Note: the PDK is modified. The flow below ran on ASAP7 with modified .lib files, in which the cells' delays, pin capacitances and power were randomly rescaled. The results are therefore not those of the original ASAP7. The other PDK files (.lef, .gds, wire RC) are unchanged.

`config.mk`:
```
export PLATFORM = asap7
export DESIGN_NAME = data_stream_buffer
export DESIGN_NICKNAME = d
export VERILOG_FILES = /design/src/rtl/data_stream_buffer.sv
export SDC_FILE = /design/constraint.sdc
export NUM_CORES = 1
export LEC_CHECK = 0
export ABC_AREA = 1
export BC_NLDM_LIB_FILES = /design/modified/asap7sc7p5t_AO_RVT_FF_nldm_211120.lib /design/modified/asap7sc7p5t_INVBUF_RVT_FF_nldm_220122.lib /design/modified/asap7sc7p5t_OA_RVT_FF_nldm_211120.lib /design/modified/asap7sc7p5t_SIMPLE_RVT_FF_nldm_211120.lib /design/modified/asap7sc7p5t_SEQ_RVT_FF_nldm_220123.lib
export BUFFER_PORTS_ARGS = -buffer_cell BUFx4_ASAP7_75t_R
export CORE_UTILIZATION = 55
export CORNER = BC
export DETAILED_ROUTE_END_ITERATION = 10
export PLACE_DENSITY = 0.87
export SLEW_MARGIN = 5
export SYNTH_ARGS = -nofsm -noshare
export SYNTH_HDL_FRONTEND = slang
export SYNTH_SLANG_ARGS = --single-unit
```
`constraint.sdc`:
```
# times in ps, capacitances in fF
create_clock -name clk -period 350 [get_ports clk]
set_input_delay 35 -clock clk [delete_from_list [all_inputs] [get_ports clk]]
set_output_delay 35 -clock clk [all_outputs]
set_load 0.5 [all_outputs]
```
`src/rtl/data_stream_buffer.sv`:
```
// -----------------------------------------------------------------------------
// data_stream_buffer
//
// Multi-channel stream buffer. Each beat carries CHANNELS lanes of DATA_WIDTH
// bits, with channel 0 in the LSBs. Up to DEPTH beats are stored. They are
// presented in order on a first-word-fall-through output. MODE selects
// backpressure (0) or drop-on-full (1) on the input side.
//
// Optional feature macro: DATA_STREAM_BUFFER_PEAK_EN
//   When defined, the peak_level port and its tracking register are present.
//
// Ports:
//   clk           in   single clock, rising edge
//   reset         in   synchronous, active-high
//   input_data    in   write beat (CHANNELS*DATA_WIDTH)
//   input_valid   in   producer has a beat
//   input_ready   out  buffer accepts a beat
//   output_data   out  head-of-buffer beat
//   output_valid  out  output_data valid
//   output_ready  in   consumer takes the beat
//   level         out  beats stored
//   almost_full   out  level >= ALMOST_FULL_LEVEL
//   drop_count    out  beats discarded while full (MODE 1), saturating
//   clear_stats   in   synchronous clear of drop_count / peak_level
//   peak_level    out  maximum level since reset/clear (macro only)
// -----------------------------------------------------------------------------
module data_stream_buffer #(
    parameter int DATA_WIDTH        = 16,
    parameter int CHANNELS          = 4,
    parameter int DEPTH             = 8,
    parameter int ALMOST_FULL_LEVEL = 6,
    parameter int MODE              = 0,
    localparam int LW               = $clog2(DEPTH + 1),
    localparam int BW               = CHANNELS * DATA_WIDTH
) (
    input  logic          clk,
    input  logic          reset,
    input  logic [BW-1:0] input_data,
    input  logic          input_valid,
    output logic          input_ready,
    output logic [BW-1:0] output_data,
    output logic          output_valid,
    input  logic          output_ready,
    output logic [LW-1:0] level,
    output logic          almost_full,
    output logic [15:0]   drop_count,
    input  logic          clear_stats
`ifdef DATA_STREAM_BUFFER_PEAK_EN
    ,
    output logic [LW-1:0] peak_level
`endif
);

    localparam int PW = (DEPTH > 1) ? $clog2(DEPTH) : 1;

    logic [BW-1:0] mem_r [DEPTH];
    logic [PW-1:0] wr_ptr_r;
    logic [PW-1:0] rd_ptr_r;
    logic [LW-1:0] level_r;
    logic [LW-1:0] level_next_s;
    logic          input_ready_r;
    logic          output_valid_r;
    logic          almost_full_r;
    logic [15:0]   drop_count_r;
    logic          push_s;
    logic          pop_s;
    logic          drop_s;
    logic          full_s;

    // Pointer increment with wrap from DEPTH-1 back to 0 (DEPTH need not be 2^n).
    function automatic logic [PW-1:0] ptr_inc(input logic [PW-1:0] p);
        logic [PW-1:0] r;
        if (p == PW'(DEPTH - 1)) begin
            r = {PW{1'b0}};
        end else begin
            r = p + PW'(1);
        end
        return r;
    endfunction

    // Handshake decode and next occupancy.
    always_comb begin
        full_s = (level_r == LW'(DEPTH));
        pop_s  = output_valid_r & output_ready;
        if (MODE == 1) begin
            // Full with a simultaneous pop frees the head slot, so the beat fits.
            push_s = input_valid & (~full_s | pop_s);
            drop_s = input_valid & full_s & ~pop_s;
        end else begin
            // input_ready is a register, so no output_ready -> input_ready path.
            push_s = input_valid & input_ready_r;
            drop_s = 1'b0;
        end
        case ({push_s, pop_s})
            2'b10:   level_next_s = level_r + LW'(1);
            2'b01:   level_next_s = level_r - LW'(1);
            default: level_next_s = level_r;
        endcase
    end

    // Control state: pointers, occupancy, status flags and drop statistics.
    always_ff @(posedge clk) begin
        if (reset) begin
            wr_ptr_r       <= {PW{1'b0}};
            rd_ptr_r       <= {PW{1'b0}};
            level_r        <= {LW{1'b0}};
            input_ready_r  <= 1'b1;
            output_valid_r <= 1'b0;
            almost_full_r  <= 1'b0;
            drop_count_r   <= 16'h0000;
        end else begin
            if (push_s) begin
                wr_ptr_r <= ptr_inc(wr_ptr_r);
            end else begin
                wr_ptr_r <= wr_ptr_r;
            end
            if (pop_s) begin
                rd_ptr_r <= ptr_inc(rd_ptr_r);
            end else begin
                rd_ptr_r <= rd_ptr_r;
            end
            level_r        <= level_next_s;
            output_valid_r <= (level_next_s != {LW{1'b0}});
            almost_full_r  <= (level_next_s >= LW'(ALMOST_FULL_LEVEL));
            if (MODE == 1) begin
                input_ready_r <= 1'b1;
            end else begin
                input_ready_r <= (level_next_s != LW'(DEPTH));
            end
            // Clear wins over a same-cycle drop.
            if (clear_stats) begin
                drop_count_r <= 16'h0000;
            end else if (drop_s && (drop_count_r != 16'hFFFF)) begin
                drop_count_r <= drop_count_r + 16'h0001;
            end else begin
                drop_count_r <= drop_count_r;
            end
        end
    end

    // Beat storage; data is not reset, occupancy alone decides validity.
    always_ff @(posedge clk) begin
        if (push_s) begin
            mem_r[wr_ptr_r] <= input_data;
        end
    end

`ifdef DATA_STREAM_BUFFER_PEAK_EN
    logic [LW-1:0] peak_r;

    // Peak occupancy tracker; clear restarts it from the current occupancy.
    always_ff @(posedge clk) begin
        if (reset) begin
            peak_r <= {LW{1'b0}};
        end else if (clear_stats) begin
            peak_r <= level_next_s;
        end else if (level_next_s > peak_r) begin
            peak_r <= level_next_s;
        end else begin
            peak_r <= peak_r;
        end
    end

    assign peak_level = peak_r;
`endif

    assign input_ready  = input_ready_r;
    assign output_valid = output_valid_r;
    assign level        = level_r;
    assign almost_full  = almost_full_r;
    assign drop_count   = drop_count_r;
    // Head entry only changes on a pop, so it holds while stalled.
    assign output_data  = mem_r[rd_ptr_r];

endmodule

```
`asap7_excerpts/config.mk`:
```
# From asap7/config.mk (excerpt)
# The design's config.mk overrides what is set with ?=.
export DONT_USE_CELLS          = *x1p*_ASAP7* *xp*_ASAP7*
export DONT_USE_CELLS          += SDF* ICG*
export IO_PLACER_H             ?= M4
export IO_PLACER_V             ?= M5
export PLACE_DENSITY ?= 0.60
export MIN_ROUTING_LAYER       ?= M2
export MIN_CLK_ROUTING_LAYER   ?= M4
export MAX_ROUTING_LAYER       ?= M7
```
`asap7_excerpts/tech.lef`:
```
# From asap7/lef/asap7_tech_1x_201209.lef (excerpt)
LAYER M1
  TYPE ROUTING ;
  DIRECTION VERTICAL ;
  PITCH 0.036 ;
  WIDTH 0.018 ;
END M1
LAYER M2
  TYPE ROUTING ;
  DIRECTION HORIZONTAL ;
  WIDTH 0.018 ;
  PITCH 0.045 0.036 ;
END M2
LAYER M3
  TYPE ROUTING ;
  DIRECTION VERTICAL ;
  PITCH 0.036 ;
  WIDTH 0.018 ;
END M3
LAYER M4
  TYPE ROUTING ;
  DIRECTION HORIZONTAL ;
  PITCH 0.048 ;
  WIDTH 0.024 ;
END M4
LAYER M5
  TYPE ROUTING ;
  DIRECTION VERTICAL ;
  PITCH 0.048 ;
  WIDTH 0.024 ;
END M5
LAYER M6
  TYPE ROUTING ;
  DIRECTION HORIZONTAL ;
  PITCH 0.064 ;
  WIDTH 0.032 ;
END M6
LAYER M7
  TYPE ROUTING ;
  DIRECTION VERTICAL ;
  PITCH 0.064 ;
  WIDTH 0.032 ;
  TYPE ROUTING ;
  DIRECTION VERTICAL ;
END M7
# From asap7/lef/asap7sc7p5t_28_R_1x_220121a.lef (excerpt)
SITE asap7sc7p5t
  CLASS CORE ;
  SIZE 0.054 BY 0.270 ;
END asap7sc7p5t
```
`asap7_excerpts/setRC.tcl`:
```
# From asap7/setRC.tcl (excerpt)
# Resistance in kohm and capacitance in fF, per um of wire. Final timing uses extracted values instead.
set_layer_rc -layer M2 -resistance 4.62311E-02 -capacitance 1.84542E-01
set_layer_rc -layer M3 -resistance 3.63251E-02 -capacitance 1.53955E-01
set_layer_rc -layer M4 -resistance 2.03083E-02 -capacitance 1.89434E-01
set_layer_rc -layer M5 -resistance 1.93005E-02 -capacitance 1.71593E-01
set_layer_rc -layer M6 -resistance 1.18619E-02 -capacitance 1.76146E-01
set_layer_rc -layer M7 -resistance 1.25311E-02 -capacitance 1.47030E-01
set_wire_rc -signal -resistance 3.23151E-02 -capacitance 1.73323E-01
set_wire_rc -clock -resistance 5.13971E-02 -capacitance 1.44549E-01
```
`asap7_excerpts/modified/cells.lib`:
```
/* Modified .lib (not the original ASAP7 values) */
/* Excerpt of the modified library that the flow read. It holds, for a selection of cell families,
   the type with the most instances after synthesis (run 1). Some cells of the worst setup path
   after layout (run 1) are included. Delay tables are given for some arcs of that path, cut to the
   rows and columns near its slews and loads. Of an arc's conditions, only those that set its delay
   on the path are kept. Further tables are examples, with their first few index points only. All
   files have the units and conditions of the first. Other cells, attributes and tables are omitted.
   */
/* /design/modified/asap7sc7p5t_AO_RVT_FF_nldm_211120.lib (modified) */
library (asap7sc7p5t_AO_RVT_FF_nldm_211120) {
  delay_model : table_lookup;
  capacitive_load_unit (1,ff);
  leakage_power_unit : "1pW";
  time_unit : "1ps";
  voltage_unit : "1V";
  nom_voltage : 0.77;
  lu_table_template (delay_template_7x7_x1) {
    variable_1 : input_net_transition;
    variable_2 : total_output_net_capacitance;
  }
  power_lut_template (power_template_7x7_x1) {
    variable_1 : input_transition_time;
    variable_2 : total_output_net_capacitance;
  }
  cell (AO21x1_ASAP7_75t_R) {
    area : 0.08748;
    leakage_power () {
      value : 120.562;
    }
    pin (Y) {
      direction : output;
      function : "(A1 * A2) + (B)";
      timing () {
        related_pin : "B";
        timing_sense : positive_unate;
        timing_type : combinational;
        when : "(!A1 * A2)";
        cell_fall (delay_template_7x7_x1) {
          index_1 ("10, 20");
          index_2 ("0.72, 1.44, 2.88");
          values ( \
            "21.0919, 23.9539, 28.9072", \
            "23.828, 26.7184, 31.7016" \
          );
        }
      }
      internal_power () {
        related_pin : "B";
        when : "(!A1 * !A2)";
        rise_power (power_template_7x7_x1) {
          index_1 ("5, 10");
          index_2 ("0.72, 1.44");
          values ( \
            "0.145739, 0.152595", \
            "0.138741, 0.144383" \
          );
        }
      }
    }
    pin (A1) {
      direction : input;
      capacitance : 0.78121;
    }
    pin (A2) {
      direction : input;
      capacitance : 0.799058;
    }
    pin (B) {
      direction : input;
      capacitance : 0.799423;
    }
  }
}
/* /design/modified/asap7sc7p5t_INVBUF_RVT_FF_nldm_220122.lib (modified) */
library (asap7sc7p5t_INVBUF_RVT_FF_nldm_211120) {
  lu_table_template (delay_template_7x7_x1) {
    variable_1 : input_net_transition;
    variable_2 : total_output_net_capacitance;
  }
  cell (BUFx2_ASAP7_75t_R) {
    area : 0.0729;
    leakage_power () {
      value : 153.082;
    }
    pin (Y) {
      direction : output;
      function : "A";
    }
    pin (A) {
      direction : input;
      capacitance : 0.698221;
    }
  }
  cell (BUFx4_ASAP7_75t_R) {
    area : 0.10206;
    pin (Y) {
      direction : output;
      function : "A";
      timing () {
        related_pin : "A";
        timing_sense : positive_unate;
        timing_type : combinational;
        cell_rise (delay_template_7x7_x1) {
          index_1 ("5, 10");
          index_2 ("2.88, 5.76");
          values ( \
            "27.0921, 31.1197", \
            "29.4343, 33.5584" \
          );
        }
      }
    }
    pin (A) {
      direction : input;
      capacitance : 0.704179;
    }
  }
  cell (INVx1_ASAP7_75t_R) {
    area : 0.04374;
    leakage_power () {
      value : 62.2969;
    }
    pin (Y) {
      direction : output;
      function : "!A";
      timing () {
        related_pin : "A";
        timing_sense : negative_unate;
        timing_type : combinational;
        cell_rise (delay_template_7x7_x1) {
          index_1 ("5, 10");
          index_2 ("0.72, 1.44, 2.88");
          values ( \
            "5.86879, 8.10032, 12.47", \
            "7.5389, 10.0005, 14.3505" \
          );
        }
      }
    }
    pin (A) {
      direction : input;
      capacitance : 0.799948;
    }
  }
}
/* /design/modified/asap7sc7p5t_OA_RVT_FF_nldm_211120.lib (modified) */
library (asap7sc7p5t_OA_RVT_FF_nldm_211120) {
  lu_table_template (delay_template_7x7_x1) {
    variable_1 : input_net_transition;
    variable_2 : total_output_net_capacitance;
  }
  cell (OA21x2_ASAP7_75t_R) {
    area : 0.10206;
    leakage_power () {
      value : 252.177;
    }
    pin (Y) {
      direction : output;
      function : "(A1 * B) + (A2 * B)";
    }
    pin (A1) {
      direction : input;
      capacitance : 0.754396;
    }
    pin (A2) {
      direction : input;
      capacitance : 0.791158;
    }
    pin (B) {
      direction : input;
      capacitance : 0.776312;
    }
  }
  cell (OA22x2_ASAP7_75t_R) {
    area : 0.1458;
    pin (Y) {
      direction : output;
      function : "(A1 * B1) + (A1 * B2) + (A2 * B1) + (A2 * B2)";
      timing () {
        related_pin : "A1";
        timing_sense : positive_unate;
        timing_type : combinational;
        when : "(!A2 * B1 * !B2)";
        cell_rise (delay_template_7x7_x1) {
          index_1 ("10, 20, 40");
          index_2 ("1.44, 2.88");
          values ( \
            "16.8352, 19.2148", \
            "19.6767, 22.0269", \
            "23.7634, 26.1711" \
          );
        }
      }
    }
    pin (A1) {
      direction : input;
      capacitance : 0.745193;
    }
    pin (A2) {
      direction : input;
      capacitance : 0.792501;
    }
    pin (B1) {
      direction : input;
      capacitance : 0.687108;
    }
    pin (B2) {
      direction : input;
      capacitance : 0.754211;
    }
  }
}
/* /design/modified/asap7sc7p5t_SIMPLE_RVT_FF_nldm_211120.lib (modified) */
library (asap7sc7p5t_SIMPLE_RVT_FF_nldm_250407) {
  lu_table_template (delay_template_7x7) {
    variable_1 : input_net_transition;
    variable_2 : total_output_net_capacitance;
  }
  power_lut_template (power_template_7x7) {
    variable_1 : input_transition_time;
    variable_2 : total_output_net_capacitance;
  }
  cell (AND3x1_ASAP7_75t_R) {
    area : 0.08748;
    cell_leakage_power : 85.1166;
    leakage_power () {
      value : 85.1166;
    }
    pin (Y) {
      direction : output;
      function : "(A * B * C)";
      timing () {
        related_pin : "A";
        timing_sense : positive_unate;
        timing_type : combinational;
        cell_rise (delay_template_7x7) {
          index_1 ("5, 10");
          index_2 ("0.72, 1.44, 2.88");
          values ( \
            "16.6758, 19.386, 24.0139", \
            "18.0052, 20.7004, 25.3211" \
          );
        }
      }
    }
    pin (A) {
      direction : input;
      capacitance : 0.594523;
    }
    pin (B) {
      direction : input;
      capacitance : 0.557327;
    }
    pin (C) {
      direction : input;
      capacitance : 0.587329;
    }
  }
  cell (FAx1_ASAP7_75t_R) {
    area : 0.20412;
    cell_leakage_power : 274.863;
    leakage_power () {
      value : 274.863;
    }
    pin (CON) {
      direction : output;
      function : "(!A * !B) + (!A * !CI) + (!B * !CI)";
      timing () {
        related_pin : "A";
        timing_sense : negative_unate;
        timing_type : combinational;
        cell_rise (delay_template_7x7) {
          index_1 ("5, 10, 20");
          index_2 ("0.72, 1.44, 2.88");
          values ( \
            "24.0188, 30.4825, 43.2676", \
            "26.3347, 32.82, 45.6431", \
            "30.571, 37.056, 49.9115" \
          );
        }
      }
    }
    pin (SN) {
      direction : output;
      function : "(A * B * !CI) + (A * !B * CI) + (!A * B * CI) + (!A * !B * !CI)";
    }
    pin (A) {
      direction : input;
      capacitance : 2.4928;
    }
    pin (B) {
      direction : input;
      capacitance : 2.73522;
    }
    pin (CI) {
      direction : input;
      capacitance : 2.01457;
    }
  }
  cell (NAND2x1_ASAP7_75t_R) {
    area : 0.08748;
    cell_leakage_power : 94.1994;
    leakage_power () {
      value : 94.1994;
    }
    pin (Y) {
      direction : output;
      function : "(!A) + (!B)";
      timing () {
        related_pin : "B";
        timing_sense : negative_unate;
        timing_type : combinational;
        cell_rise (delay_template_7x7) {
          index_1 ("5, 10, 20");
          index_2 ("0.72, 1.44");
          values ( \
            "8.59686, 11.4707", \
            "10.7693, 13.6846", \
            "13.8638, 17.7192" \
          );
        }
      }
    }
    pin (A) {
      direction : input;
      capacitance : 1.3703;
    }
    pin (B) {
      direction : input;
      capacitance : 1.3723;
    }
  }
  cell (NOR2x1_ASAP7_75t_R) {
    area : 0.08748;
    cell_leakage_power : 97.7093;
    leakage_power () {
      value : 97.7093;
    }
    pin (Y) {
      direction : output;
      function : "(!A * !B)";
      timing () {
        related_pin : "A";
        timing_sense : negative_unate;
        timing_type : combinational;
        cell_rise (delay_template_7x7) {
          index_1 ("5, 10, 20");
          index_2 ("0.72, 1.44, 2.88");
          values ( \
            "7.68816, 9.82867, 14.0152", \
            "9.06912, 11.278, 15.4855", \
            "10.8482, 13.4818, 18.157" \
          );
        }
      }
      internal_power () {
        related_pin : "B";
        rise_power (power_template_7x7) {
          index_1 ("5, 10");
          index_2 ("0.72, 1.44");
          values ( \
            "0.594433, 0.60817", \
            "0.579159, 0.590551" \
          );
        }
      }
    }
    pin (A) {
      direction : input;
      capacitance : 1.23107;
    }
    pin (B) {
      direction : input;
      capacitance : 1.24773;
    }
  }
  cell (OR4x2_ASAP7_75t_R) {
    area : 0.11664;
    cell_leakage_power : 165.019;
    leakage_power () {
      value : 165.019;
    }
    pin (Y) {
      direction : output;
      function : "(A) + (B) + (C) + (D)";
      timing () {
        related_pin : "A";
        timing_sense : positive_unate;
        timing_type : combinational;
        cell_rise (delay_template_7x7) {
          index_1 ("5, 10, 20");
          index_2 ("1.44, 2.88, 5.76");
          values ( \
            "13.7282, 16.3624, 21.115", \
            "15.57, 18.2033, 22.9679", \
            "18.5288, 21.1962, 25.9871" \
          );
        }
      }
    }
    pin (A) {
      direction : input;
      capacitance : 0.880317;
    }
    pin (B) {
      direction : input;
      capacitance : 0.82272;
    }
    pin (C) {
      direction : input;
      capacitance : 0.819655;
    }
    pin (D) {
      direction : input;
      capacitance : 0.843818;
    }
  }
  cell (TIELOx1_ASAP7_75t_R) {
    area : 0.04374;
    cell_leakage_power : 3.29924;
    leakage_power () {
      value : 3.29924;
    }
    pin (L) {
      direction : output;
      function : "0";
    }
  }
  cell (XOR2x2_ASAP7_75t_R) {
    area : 0.16038;
    cell_leakage_power : 282.319;
    leakage_power () {
      value : 282.319;
    }
    pin (Y) {
      direction : output;
      function : "(A * !B) + (!A * B)";
      timing () {
        related_pin : "A";
        timing_sense : non_unate;
        timing_type : combinational;
        cell_rise (delay_template_7x7) {
          index_1 ("5, 10");
          index_2 ("1.44, 2.88");
          values ( \
            "34.2675, 38.1026", \
            "36.4442, 40.2855" \
          );
        }
      }
    }
    pin (A) {
      direction : input;
      capacitance : 1.16512;
    }
    pin (B) {
      direction : input;
      capacitance : 1.26564;
    }
  }
}
/* /design/modified/asap7sc7p5t_SEQ_RVT_FF_nldm_220123.lib (modified) */
library (asap7sc7p5t_SEQ_RVT_FF_nldm_220123) {
  lu_table_template (delay_template_7x7) {
    variable_1 : input_net_transition;
    variable_2 : total_output_net_capacitance;
  }
  power_lut_template (passive_power_template_7x1) {
    variable_1 : input_transition_time;
  }
  cell (DFFHQNx1_ASAP7_75t_R) {
    area : 0.2916;
    leakage_power () {
      value : 217.005;
    }
    pin (QN) {
      direction : output;
      function : "IQN";
    }
    pin (CLK) {
      direction : input;
      capacitance : 0.605532;
      internal_power () {
        when : "(!D * !QN)";
        fall_power (passive_power_template_7x1) {
          index_1 ("5, 10");
          values ( \
            "0.613148, 0.608199" \
          );
        }
      }
    }
    pin (D) {
      direction : input;
      capacitance : 0.720766;
    }
    ff (IQN,IQNN) {
      clocked_on : "CLK";
      next_state : "!D";
    }
  }
  cell (DFFHQNx3_ASAP7_75t_R) {
    area : 0.32076;
    pin (QN) {
      direction : output;
      function : "IQN";
      timing () {
        related_pin : "CLK";
        timing_sense : non_unate;
        timing_type : rising_edge;
        cell_fall (delay_template_7x7) {
          index_1 ("20, 40");
          index_2 ("2.88, 5.76, 11.52, 23.04");
          values ( \
            "65.2568, 71.7693, 81.9587, 97.3106", \
            "70.0672, 76.5723, 86.7635, 102.129" \
          );
        }
      }
    }
    pin (CLK) {
      direction : input;
      capacitance : 0.605722;
    }
    pin (D) {
      direction : input;
      capacitance : 0.721104;
    }
    ff (IQN,IQNN) {
      clocked_on : "CLK";
      next_state : "!D";
    }
  }
}
```
Results with the modified .lib:
# Use of the excerpt's cells after synthesis (run 1)

Cells by type:

| cell                          | number | area (µm²) |
|---|---|---|
| AO21x1                        | 835    | 73.046 |
| DFFHQNx1                      | 528    | 153.965 |
| NOR2x1                        | 457    | 39.978 |
| NAND2x1                       | 260    | 22.745 |
| BUFx2                         | 96     | 6.998 |
| INVx1                         | 84     | 3.674 |
| OA21x2                        | 68     | 6.940 |
| OA22x2                        | 65     | 9.477 |
| AND3x1                        | 15     | 1.312 |
| FAx1                          | 1      | 0.204 |
| XOR2x2                        | 1      | 0.160 |
| OR4x2                         | 1      | 0.117 |
| TIELOx1                       | 1      | 0.044 |
| types not in the excerpt (18) | 219    | 26.011 |
| all cells                     | 2,631  | 344.671 |

# Slew, load and delay along the final worst setup path (run 1)

With extracted wires. A load is pins plus wire; the timer also models wire resistance, so a delay can differ from the table's value at that load.

Path kind: register to output
Clock arrival at the launching flip-flop: 122.1 ps

Arcs:

| cell     | pins      | edge in and out | input wire delay (ps) | input slew (ps) | fanout | output load (fF) | arc delay (ps) | arrival at the output (ps) |
|---|---|---|---|---|---|---|---|---|
| DFFHQNx3 | CLK -> QN | rise -> fall    | 0.0                   | 27.1            | 3      | 6.48             | 74.6           | 196.7 |
| BUFx6f   | A -> Y    | fall -> fall    | 0.1                   | 35.6            | 7      | 21.35            | 39.7           | 236.6 |
| BUFx12f  | A -> Y    | fall -> fall    | 3.3                   | 39.2            | 28     | 30.58            | 36.6           | 276.5 |
| AO21x1   | A2 -> Y   | fall -> fall    | 12.1                  | 49.1            | 1      | 0.87             | 29.9           | 318.5 |
| AO21x1   | B -> Y    | fall -> fall    | 0.1                   | 11.5            | 1      | 1.53             | 24.6           | 343.2 |
| NAND2x1  | B -> Y    | fall -> rise    | 0.1                   | 15.2            | 1      | 0.92             | 13.3           | 356.6 |
| OA22x2   | A1 -> Y   | rise -> rise    | 0.1                   | 33.4            | 1      | 0.91             | 21.5           | 378.2 |
| BUFx4    | A -> Y    | rise -> rise    | 0.1                   | 7.9             | 1      | 0.83             | 25.5           | 403.9 |

Data arrival time: 404.0 ps
Data required time: 315.0 ps
Path slack: -89.0 ps

Results with the modified .lib:
==> results.sh, run 1 <==
export IMPL_crit_arrival_ps=404
export IMPL_worst_slew_pin_transition_ps=169
export IMPL_grt_pass1_wl_mm=11.2
export IMPL_yosysSeqAreaShare_pct=44.7
export IMPL_finalPower_mw=7.08
export IMPL_yosysUniqueCellTypes=31
export IMPL_grt_util_m3_pct=24.9
export IMPL_power_frac_comb_pct=35.8
export IMPL_top_level_ports=156
export IMPL_p_per_area_nw_per_um2=18000
export IMPL_die_x_microns=27.0
export IMPL_dp_slack_ps=14.5
export IMPL_timing_hold_ws_ps=4.45
export IMPL_p_sw_mw=2.33
export IMPL_wl_per_cell_microns=2.23
export IMPL_path_class="reg -> out"
export IMPL_setup_tns_ps=-5230
export IMPL_drt_initial_drc_count=616
export IMPL_firstDrtPassIters=4
export IMPL_ys_top_cells_by_area="DFFHQNx1, AO21x1, NOR2x1"
export IMPL_drv_cap=0
export IMPL_routed_wl_mm=7.08
export IMPL_worstHoldPathType="in -> reg"
export IMPL_synth_top_cell_area_share_pct=44.7
export IMPL_finalWorstSetupSlack_ps=-89.0
export IMPL_placed_area_sq_um=354
export IMPL_post_route_util_pct=63.4
export IMPL_grt_max_degree=65
export IMPL_post_dp_hpwl_mm=4.24
export IMPL_p_leak_nw=426
export IMPL_ys_ff_latch=528
export IMPL_cts_root_buffer="BUFx8"
export IMPL_synth_top_area_cell="DFFHQNx1"
export IMPL_slew_viol_final=0
export IMPL_ir_worst_vdd_mv=7.33
export IMPL_status="complete, but fails checks"
export IMPL_die_area_sq_um=731
export IMPL_cts_tree="done"
export IMPL_grt_usage_pct=11.4
export IMPL_die_height_microns=27.0
export IMPL_rsz0062_at_grt="yes"
export IMPL_cp_end_kind="output pin"
export IMPL_row_count=92
export IMPL_seq_power_share_pct=42.8
export IMPL_via_per_inst=7.55
export IMPL_num_vias=23900
export IMPL_finalClockSkew_ps=13.1
export IMPL_fillCellCount=2759
export IMPL_syn_area_sq_um=345
export IMPL_drc=0
export IMPL_timing_final_crit_share_pct=125
export IMPL_internal_power_mw=4.75
export IMPL_clk_pin_slew_ps=29
export IMPL_clkPwrFrac_pct=21.4
export IMPL_worstPathMaxFanout=28
export IMPL_place_inst=2828
export IMPL_setup_viol=64
export IMPL_grt_busiest_layer="M2"
export IMPL_grt_ovfl_total=0
export IMPL_numPortBuffers=138
export IMPL_fmax_mhz=2280
export IMPL_drtAntennaViolNets=0
export IMPL_cts_sinks=528
export IMPL_syn_area_per_cell_sq_um=0.131
export IMPL_hold_viol_final=0
export IMPL_min_period_ps=439
export IMPL_cts_buffer_depth=3
export IMPL_layout_cells_non_filler=3170
export IMPL_grtUsagem2_pct=26.6
export IMPL_drive_above_1_share_pct=26.3
export IMPL_num_antenna_cells=0
export IMPL_cts_max_level=1
export IMPL_final_nets=3040
export IMPL_area_growth_pct=14.2
export IMPL_switching_share_pct=32.9
export IMPL_gp_congestion=0.550
export IMPL_relSlewSlack_pct=47.3
export IMPL_use_m4_pct=1.64
export IMPL_core_area_sq_um=621
export IMPL_postLayoutCellArea_sq_um=394
export IMPL_start_util_pct=55.5
export IMPL_grt_pass1_vias=22600
export IMPL_syn_inst=2631
export IMPL_clk_latency_ps=121
export IMPL_yosysWarnings=1
export IMPL_violations="negative setup slack"
export IMPL_critPathLaunchType="register"
export IMPL_critPathRequiredTime_ps=315
export IMPL_cts_buffers=24
[cell usage in the layout, fill, tap and decap left out, types with 2 or more instances in the layout]
cell type	n
NAND2x1	260
AND3x1	10
TIELOx1	16
OA211x2	64
BUFx6f	84
NOR2x1	457
INVx4	8
BUFx16f	23
OAI21x1	7
DFFHQNx3	2
AND3x4	6
BUFx3	23
BUFx12f	35
BUFx4f	3
OA22x2	65
DFFHQNx1	525
BUFx8	5
AO21x1	835
AND2x2	4
BUFx12	3
OA21x2	68
INVx3	3
INVx1	83
OAI22x1	2
BUFx2	272
BUFx4	109
[cells by family (layout without fill, tap and decap cells)]
kind of cell	Yosys count	count (layout)	synth area share (%)
other	1	16	0.0127
adders and majority gates	1	1	0.0592
xor gates and xnor gates	1	1	0.0465
and+or+nand+nor	744	744	19.0
DFF	528	528	44.7
AOI/OAI and AO/OA	1042	1042	28.5
buffers and inverters	314	654	7.74
[power groups by stage]
stage	registers [mW]	clock network [mW]	logic, mW
floorplan	3.07	0	1.95
global placement	3.09	0	2.24
detailed placement	3.10	0	2.27
CTS	3.03	1.52	2.49
global route	3.06	1.57	2.63
finish	3.03	1.52	2.54
[path summary, 6_finish.rpt]
path | start | end | slack [ps] | cells after the start
worst max-delay path | register | output_data[7] | -89 | 7
worst max register to register | output_valid | output_valid | 18 | 10
worst min register to register | rd_ptr_r[2] | register | 52 | 2
worst min-delay path | input_data[26] | mem_r[4][26] | 4 | 4
[registers in the layout, indices dropped and copies added (netlist names), named ones only]
| name | cells |
|---|---|
| almost_full | 1 |
| rd_ptr_r | 3 |
| input_ready | 1 |
| mem_r | 512 |
| output_valid | 1 |
| wr_ptr_r | 3 |
| level | 4 |
[what timing repair did]
action,CTS,global route
gates resized for setup,105,55
pin swaps,8,32
setup endpoints to repair,64,64
hold endpoints to repair,528,0
hold buffers,268,0
setup buffers,6,8
cloned,13,5
[worst max-delay path: stages, from the launching register on]
cell and delay (ps):
DFFHQNx3 75, BUFx6f 40, BUFx12f 37, AO21x1 30, AO21x1 25, NAND2x1 13
OA22x2 22, BUFx4 26
[layout make-up]
type                    count  area, sq um  area share (%)
clock buffers              34         8.92            2.27
clock inverters             8        0.919           0.233
inverters                  87         4.14            1.05
multi-input cells        1788          165            41.8
flip-flops and latches    528          154            39.1
well taps                 184         5.37            1.36
tie cells                  16        0.700           0.178
repair buffers            523         54.8            13.9
repair inverters            2        0.175          0.0445
[layer usage]
layer	wire length (microns)	vias to the layer above
M1	-	9449
M3	3660	1429
M5	125	0
M2	2540	12900
M4	749	127
M6	0	0
M7	0	-
[cell usage after synthesis (all sizes together)]
master and count:
AO21 835, DFFHQN 528, NOR2 458, NAND2 261
BUF 227, INV 87, OA21 68, OA22 65
OA211 64, AND3 16, OAI21 7, AND2 4
OAI22 2, OR4 2, AND4 1, AOI21 1
FA 1, NOR3 1, OR3 1, TIELO 1
XOR2 1
Note: power is estimated with default switching activity, not from simulation.
==> run 2: changes to the inputs <==
ABC_AREA = 0   (was 1)
CELL_PAD_IN_SITES_DETAIL_PLACEMENT = 0   (was not set)
CELL_PAD_IN_SITES_GLOBAL_PLACEMENT = 1   (was not set)
CORE_UTILIZATION = 49   (was 55)
PLACE_DENSITY = 0.94   (was 0.87)
Results with the modified .lib:
==> run 2 against run 1 <==
- the run still ends with negative setup slack unresolved
- design area up 2.4%
- global-route usage down 1.5 points
- worst hold slack better by 9.8 ps
- clock power about the same
- count of clock-buffer cells in the layout down 2
- critical endpoint is now output_data[36]
- largest cell class unchanged
==> results.sh, run 2 <==
export IMPL_status="complete, but fails checks"
export IMPL_violations="negative setup slack"
export IMPL_worstPathMaxFanout=30
export IMPL_via_per_inst=7.25
export IMPL_yosysWarnings=1
export IMPL_grt_max_degree=65
export IMPL_syn_area_sq_um=352
export IMPL_register_area_sq_um=154
export IMPL_rsz0062_at_grt="yes"
export IMPL_drtAntennaViolNets=0
export IMPL_top_level_ports=156
export IMPL_p_per_area_nw_per_um2=19200
export IMPL_syn_area_per_cell_sq_um=0.128
export IMPL_die_area_sq_um=830
export IMPL_gp_congestion=0.550
export IMPL_yosys_most_used_dff="DFFHQNx1"
export IMPL_routed_wl_mm=7.21
export IMPL_ys_top_cells_by_count="DFFHQNx1, AO21x1, NOR2x1"
export IMPL_path_class="reg -> out"
export IMPL_firstDrtPassIters=4
export IMPL_row_count=99
export IMPL_clk_pin_slew_ps=34
export IMPL_cts_max_level=1
export IMPL_numPortBuffers=138
export IMPL_ys_top_cells_by_area="DFFHQNx1, AO21x1, NOR2x1"
export IMPL_fillCellCount=3415
export IMPL_largest_register_ffs=512
export IMPL_grt_ovfl_total=0
export IMPL_dp_slack_ps=29.2
export IMPL_cts_tree="done"
export IMPL_clk_latency_ps=125
export IMPL_p_sw_mw=2.57
export IMPL_grt_pass1_wl_mm=11.0
export IMPL_worstHoldPathType="in -> reg"
export IMPL_grt_pass1_vias=22700
export IMPL_post_dp_hpwl_mm=4.42
export IMPL_critPathLaunchType="register"
export IMPL_power_frac_comb_pct=37.2
export IMPL_async_flop_share_pct=0
export IMPL_placed_area_sq_um=363
export IMPL_synth_top_cell_area_share_pct=43.7
export IMPL_r2r_slack_ps=24
export IMPL_reg2reg_to="mem_r[0][41]"
export IMPL_min_period_ps=446
export IMPL_die_x_microns=28.8
export IMPL_p_leak_nw=445
export IMPL_switching_share_pct=33.2
export IMPL_start_util_pct=49.2
export IMPL_routed_wl_m4_microns=643
export IMPL_syn_inst=2746
export IMPL_relSlewSlack_pct=52.5
export IMPL_postLayoutCellArea_sq_um=403
export IMPL_crit_arrival_ps=411
export IMPL_slew_viol_final=0
export IMPL_drv_cap=0
export IMPL_cp_end_kind="output pin"
export IMPL_rr_worst_depth=7
export IMPL_drc=0
export IMPL_core_area_sq_um=716
export IMPL_grt_usage_pct=9.82
export IMPL_r2r_start="input_ready"
export IMPL_yosysUniqueCellTypes=35
export IMPL_finalClockSkew_ps=16.0
export IMPL_multi_input_area_sq_um=168
export IMPL_seq_power_share_pct=42.8
export IMPL_worst_slew_pin_transition_ps=152
export IMPL_cts_root_buffer="BUFx8"
export IMPL_post_route_util_pct=56.3
export IMPL_num_vias=24300
export IMPL_fmax_mhz=2240
export IMPL_drt_initial_drc_count=619
export IMPL_final_common_cell="AO21x1"
export IMPL_setup_viol=64
export IMPL_m3WireLength_mm=3.61
export IMPL_finalWorstSetupSlack_ps=-95.8
export IMPL_yosysSeqAreaShare_pct=43.7
export IMPL_area_growth_pct=14.4
export IMPL_final_nets=3163
export IMPL_finalPower_mw=7.74
export IMPL_drive_above_1_share_pct=32.5
export IMPL_setup_tns_ps=-5541
export IMPL_layout_common_cells="AO21x1, DFFHQNx1, NOR2x1"
export IMPL_cts_sinks=528
export IMPL_num_antenna_cells=0
export IMPL_m2Wirelength_mm=2.83
export IMPL_place_inst=3014
export IMPL_cts_buffer_depth=3
export IMPL_wl_per_cell_microns=2.15
export IMPL_timing_final_crit_share_pct=127
export IMPL_cts_buffers=25
export IMPL_die_height_microns=28.8
export IMPL_internal_power_mw=5.17
export IMPL_synthMostInstantiatedCell="DFFHQNx1"
export IMPL_largest_register="mem_r"
export IMPL_endpoint="output_data[36]"
export IMPL_ir_worst_vdd_mv=9.45
export IMPL_layout_cells_non_filler=3357
export IMPL_clkPwrFrac_pct=20.1
export IMPL_synth_top_area_cell="DFFHQNx1"
export IMPL_ys_ff_latch=528
export IMPL_timing_hold_ws_ps=14.2
export IMPL_critPathRequiredTime_ps=315
export IMPL_hold_viol_final=0
[run 2: what timing repair did]
item                                   in CTS  in global routing
hold buffers                              268                  0
endpoints found under the hold margin     528                  0
setup endpoints to repair                  64                 64
pin swaps                                   1                 69
gates resized for setup                    40                146
cloned                                      1                 23
setup buffers                               2                  6
[run 2: area by class of cell]
cell class	count	share of cell area, %
clock buffer	32	2.20
inverter	211	2.33
tap	248	1.79
timing repair buffer	533	13.4
tie	16	0.174
multi-input combinational	1778	41.6
sequential	528	38.2
clock inverter	11	0.260
[run 2: worst max-delay path, cell delays in order (launching register included)]
cell,delay (ps)
DFFHQNx3,82
BUFx12f,41
BUFx12f,43
OR2x2,25
OAI21x1,6
AO21x1,22
OA21x2,18
BUFx4,28
[run 2: routing by layer]
layer	part of all wire (%)	global-route usage [%]	vias to the layer above
M7	0	0	-
M2	39	23.6	13300
M1	-	-	9684
M3	50	20.9	1231
M4	8.9	1.59	127
M6	0	0	0
M5	1.7	1.33	0
[run 2: worst min path at each step]
stage,from,slack (ps),end,depth (start not counted)
after floorplan,reset,32,level[1],1
after global placement,mem_r[0][17],53,mem_r[0][17],2
after detailed placement,mem_r[0][17],54,mem_r[0][17],2
after CTS,input_data[56],8,mem_r[5][56],5
after global routing,input_data[59],10,mem_r[2][59],5
final,input_data[59],14,mem_r[1][59],5
[run 2: cells by family after synthesis]
| group | Yosys count | share of synthesized area (%) |
|---|---|---|
| buffers and inverters | 439 | 9.17 |
| AOI/OAI and AO/OA | 906 | 25.2 |
| DFF | 528 | 43.7 |
| other | 1 | 0.0124 |
| adders and majority gates | 1 | 0.0580 |
| and+or+nand+nor | 866 | 21.6 |
| xor gates and xnor gates | 5 | 0.236 |
[run 2: power by group through the flow]
stage          combinational [mW]  clock, mW  sequential [mW]
2_1_floorplan                2.26          0             3.32
3_3_place_gp                 2.57          0             3.35
3_5_place_dp                 2.60          0             3.36
4_1_cts                      2.75       1.56             3.29
5_1_grt                      2.99       1.62             3.34
6_report                     2.88       1.55             3.31
==> run 3: changes to the inputs <==
ABC_AREA = 1   (was 0)
GPL_ROUTABILITY_DRIVEN = 1   (was not set)
Results with the modified .lib:
==> run 3 against run 2 <==
- register-to-register slack worse by 7 ps
- worst hold slack lost 1.2 ps
- the run still ends with negative setup slack unresolved
- critical path type unchanged
- via count decreased by 3.3%
==> results.sh, run 3 (synthesis results as in run 1) <==
export IMPL_cp_cell_sequence="BUFx3, BUFx12f, AO21x1, AO21x1, NAND2x1, OA22x2, BUFx4"
export IMPL_die_area_sq_um=813
export IMPL_m3WireLength_mm=3.46
export IMPL_start_util_pct=49.7
export IMPL_fillCellCount=3316
export IMPL_hold_viol_final=0
export IMPL_cp_slowest_cell="DFFHQNx3"
export IMPL_timing_hold_ws_ps=13.1
export IMPL_die_height_microns=28.5
export IMPL_path_class="reg -> out"
export IMPL_routed_wl_mm=6.91
export IMPL_grt_max_degree=65
export IMPL_timing_final_crit_share_pct=131
export IMPL_drt_initial_drc_count=525
export IMPL_cts_tree="done"
export IMPL_worst_path_largest_cell_delay_ps=87
export IMPL_place_inst=2896
export IMPL_finalWorstSetupSlack_ps=-109
export IMPL_post_dp_hpwl_mm=4.29
export IMPL_grt_pass1_wl_mm=10.9
export IMPL_cts_buffer_depth=3
export IMPL_area_growth_pct=13.2
export IMPL_drc=0
export IMPL_post_route_util_pct=56.3
export IMPL_crit_path_frequent_cell="AO21x1"
export IMPL_finalClockSkew_ps=14.3
export IMPL_drtAntennaViolNets=0
export IMPL_critPathLaunchType="register"
export IMPL_die_x_microns=28.5
export IMPL_clk_pin_slew_ps=26
export IMPL_row_count=97
export IMPL_wl_per_cell_microns=2.15
export IMPL_postLayoutCellArea_sq_um=390
export IMPL_layout_cells_non_filler=3222
export IMPL_core_area_sq_um=693
export IMPL_placed_area_sq_um=356
export IMPL_min_period_ps=459
export IMPL_worst_slew_pin_transition_ps=146
export IMPL_cp_end_kind="output pin"
export IMPL_drive_above_1_share_pct=26.2
export IMPL_dp_slack_ps=30.6
export IMPL_relSlewSlack_pct=54.4
export IMPL_via_per_inst=7.31
export IMPL_m2Wirelength_mm=2.79
export IMPL_p_per_area_nw_per_um2=18100
export IMPL_routed_wl_m4_microns=542
export IMPL_gp_congestion=0.546
export IMPL_layout_common_cells="AO21x1, DFFHQNx1, NOR2x1"
export IMPL_finalPower_mw=7.06
export IMPL_status="complete, but fails checks"
export IMPL_grt_usage_pct=9.80
export IMPL_ir_worst_vdd_mv=7.32
export IMPL_cts_sinks=528
export IMPL_worstPathMaxFanout=43
export IMPL_grt_ovfl_total=0
export IMPL_num_vias=23500
export IMPL_crit_arrival_ps=424
export IMPL_setup_viol=64
export IMPL_numPortBuffers=138
export IMPL_violations="negative setup slack"
export IMPL_top_level_ports=156
export IMPL_fmax_mhz=2180
export IMPL_rsz0062_at_grt="yes"
export IMPL_num_antenna_cells=0
export IMPL_final_common_cell="AO21x1"
export IMPL_critPathRequiredTime_ps=315
export IMPL_setup_tns_ps=-6026
export IMPL_worstHoldPathType="in -> reg"
export IMPL_largest_register="mem_r"
export IMPL_p_leak_nw=414
export IMPL_final_nets=3031
export IMPL_slew_viol_final=0
export IMPL_cts_root_buffer="BUFx8"
export IMPL_largest_register_ffs=512
export IMPL_drv_cap=0
export IMPL_cts_buffers=25
export IMPL_clk_latency_ps=125
export IMPL_cts_max_level=1
export IMPL_grt_pass1_vias=21900
export IMPL_firstDrtPassIters=6
==> run 3: cell types whose count changed in the layout (fill, tap and decap cells not counted), sizes merged, moves of 3 or more <==
cell / before / now
OA22: 0 / 65
XNOR2: 4 / 0
AND2: 7 / 4
AND4: 7 / 1
INV: 222 / 98
OAI21: 64 / 7
OR2: 65 / 0
BUF: 565 / 548
OR3: 68 / 1
OA211: 194 / 64
AO21: 576 / 835
AND3: 6 / 16
NAND2: 197 / 261
NOR2: 514 / 458
==> run 3: layer usage <==
layer / vias to the layer above / track usage (%) / part of all wire, %
M1: 9433 / - / -
M2: 12800 / 23.7 / 40
M3: 1162 / 20.9 / 50
M4: 119 / 1.45 / 7.8
M5: 2 / 1.35 / 1.7
M6: 0 / 0 / 0
M7: - / 0 / 0
==> run 3: layout make-up <==
type                            count  area [sq um]  share of cell area (%)
Multi-Input combinational cell   1788           165                    42.2
Clock inverter                     12          1.34                   0.344
Tap cell                          243          7.09                    1.82
Inverter                           87          3.97                    1.02
Clock buffer                       33          8.95                    2.29
Sequential cell                   528           154                    39.5
Tie cell                           16         0.700                   0.179
Timing Repair Buffer              515          49.4                    12.7
==> run 3: worst paths after layout <==
| path | from | to | slack, ps | cells past startpoint |
|---|---|---|---|---|
| min reg2reg | rd_ptr_r[2] | register | 58 | 2 |
| min | input_data[54] | mem_r[1][54] | 13 | 5 |
| max | register | output_data[55] | -109 | 7 |
| max reg2reg | input_ready | mem_r[3][35] | 18 | 8 |
==> run 3: report_power, final <==
group / switching (mW) / total, mW / internal (mW)
registers: 0.424 / 3.03 / 2.60
logic: 0.990 / 2.46 / 1.47
clock network: 0.911 / 1.58 / 0.668
total: 2.33 / 7.06 / 4.74
==> run 3: timing repair <==
| item | 4_1_cts | 5_1_grt |
|---|---|---|
| setup buffers | 1 | 6 |
| endpoints found under the hold margin | 528 | 0 |
| pin swaps | 0 | 3 |
| endpoints found under the setup margin | 64 | 67 |
| cloned | 2 | 5 |
| gates resized for setup | 32 | 34 |
| hold buffers | 268 | 0 |
==> run 3: critical path, delay by kind of cell (launching register included) <==
family                 cells  cell delay, ps
and+or+nand+nor            1              13
DFF                        1              87
buffers and inverters      3              95
AOI/OAI and AO/OA          3              83
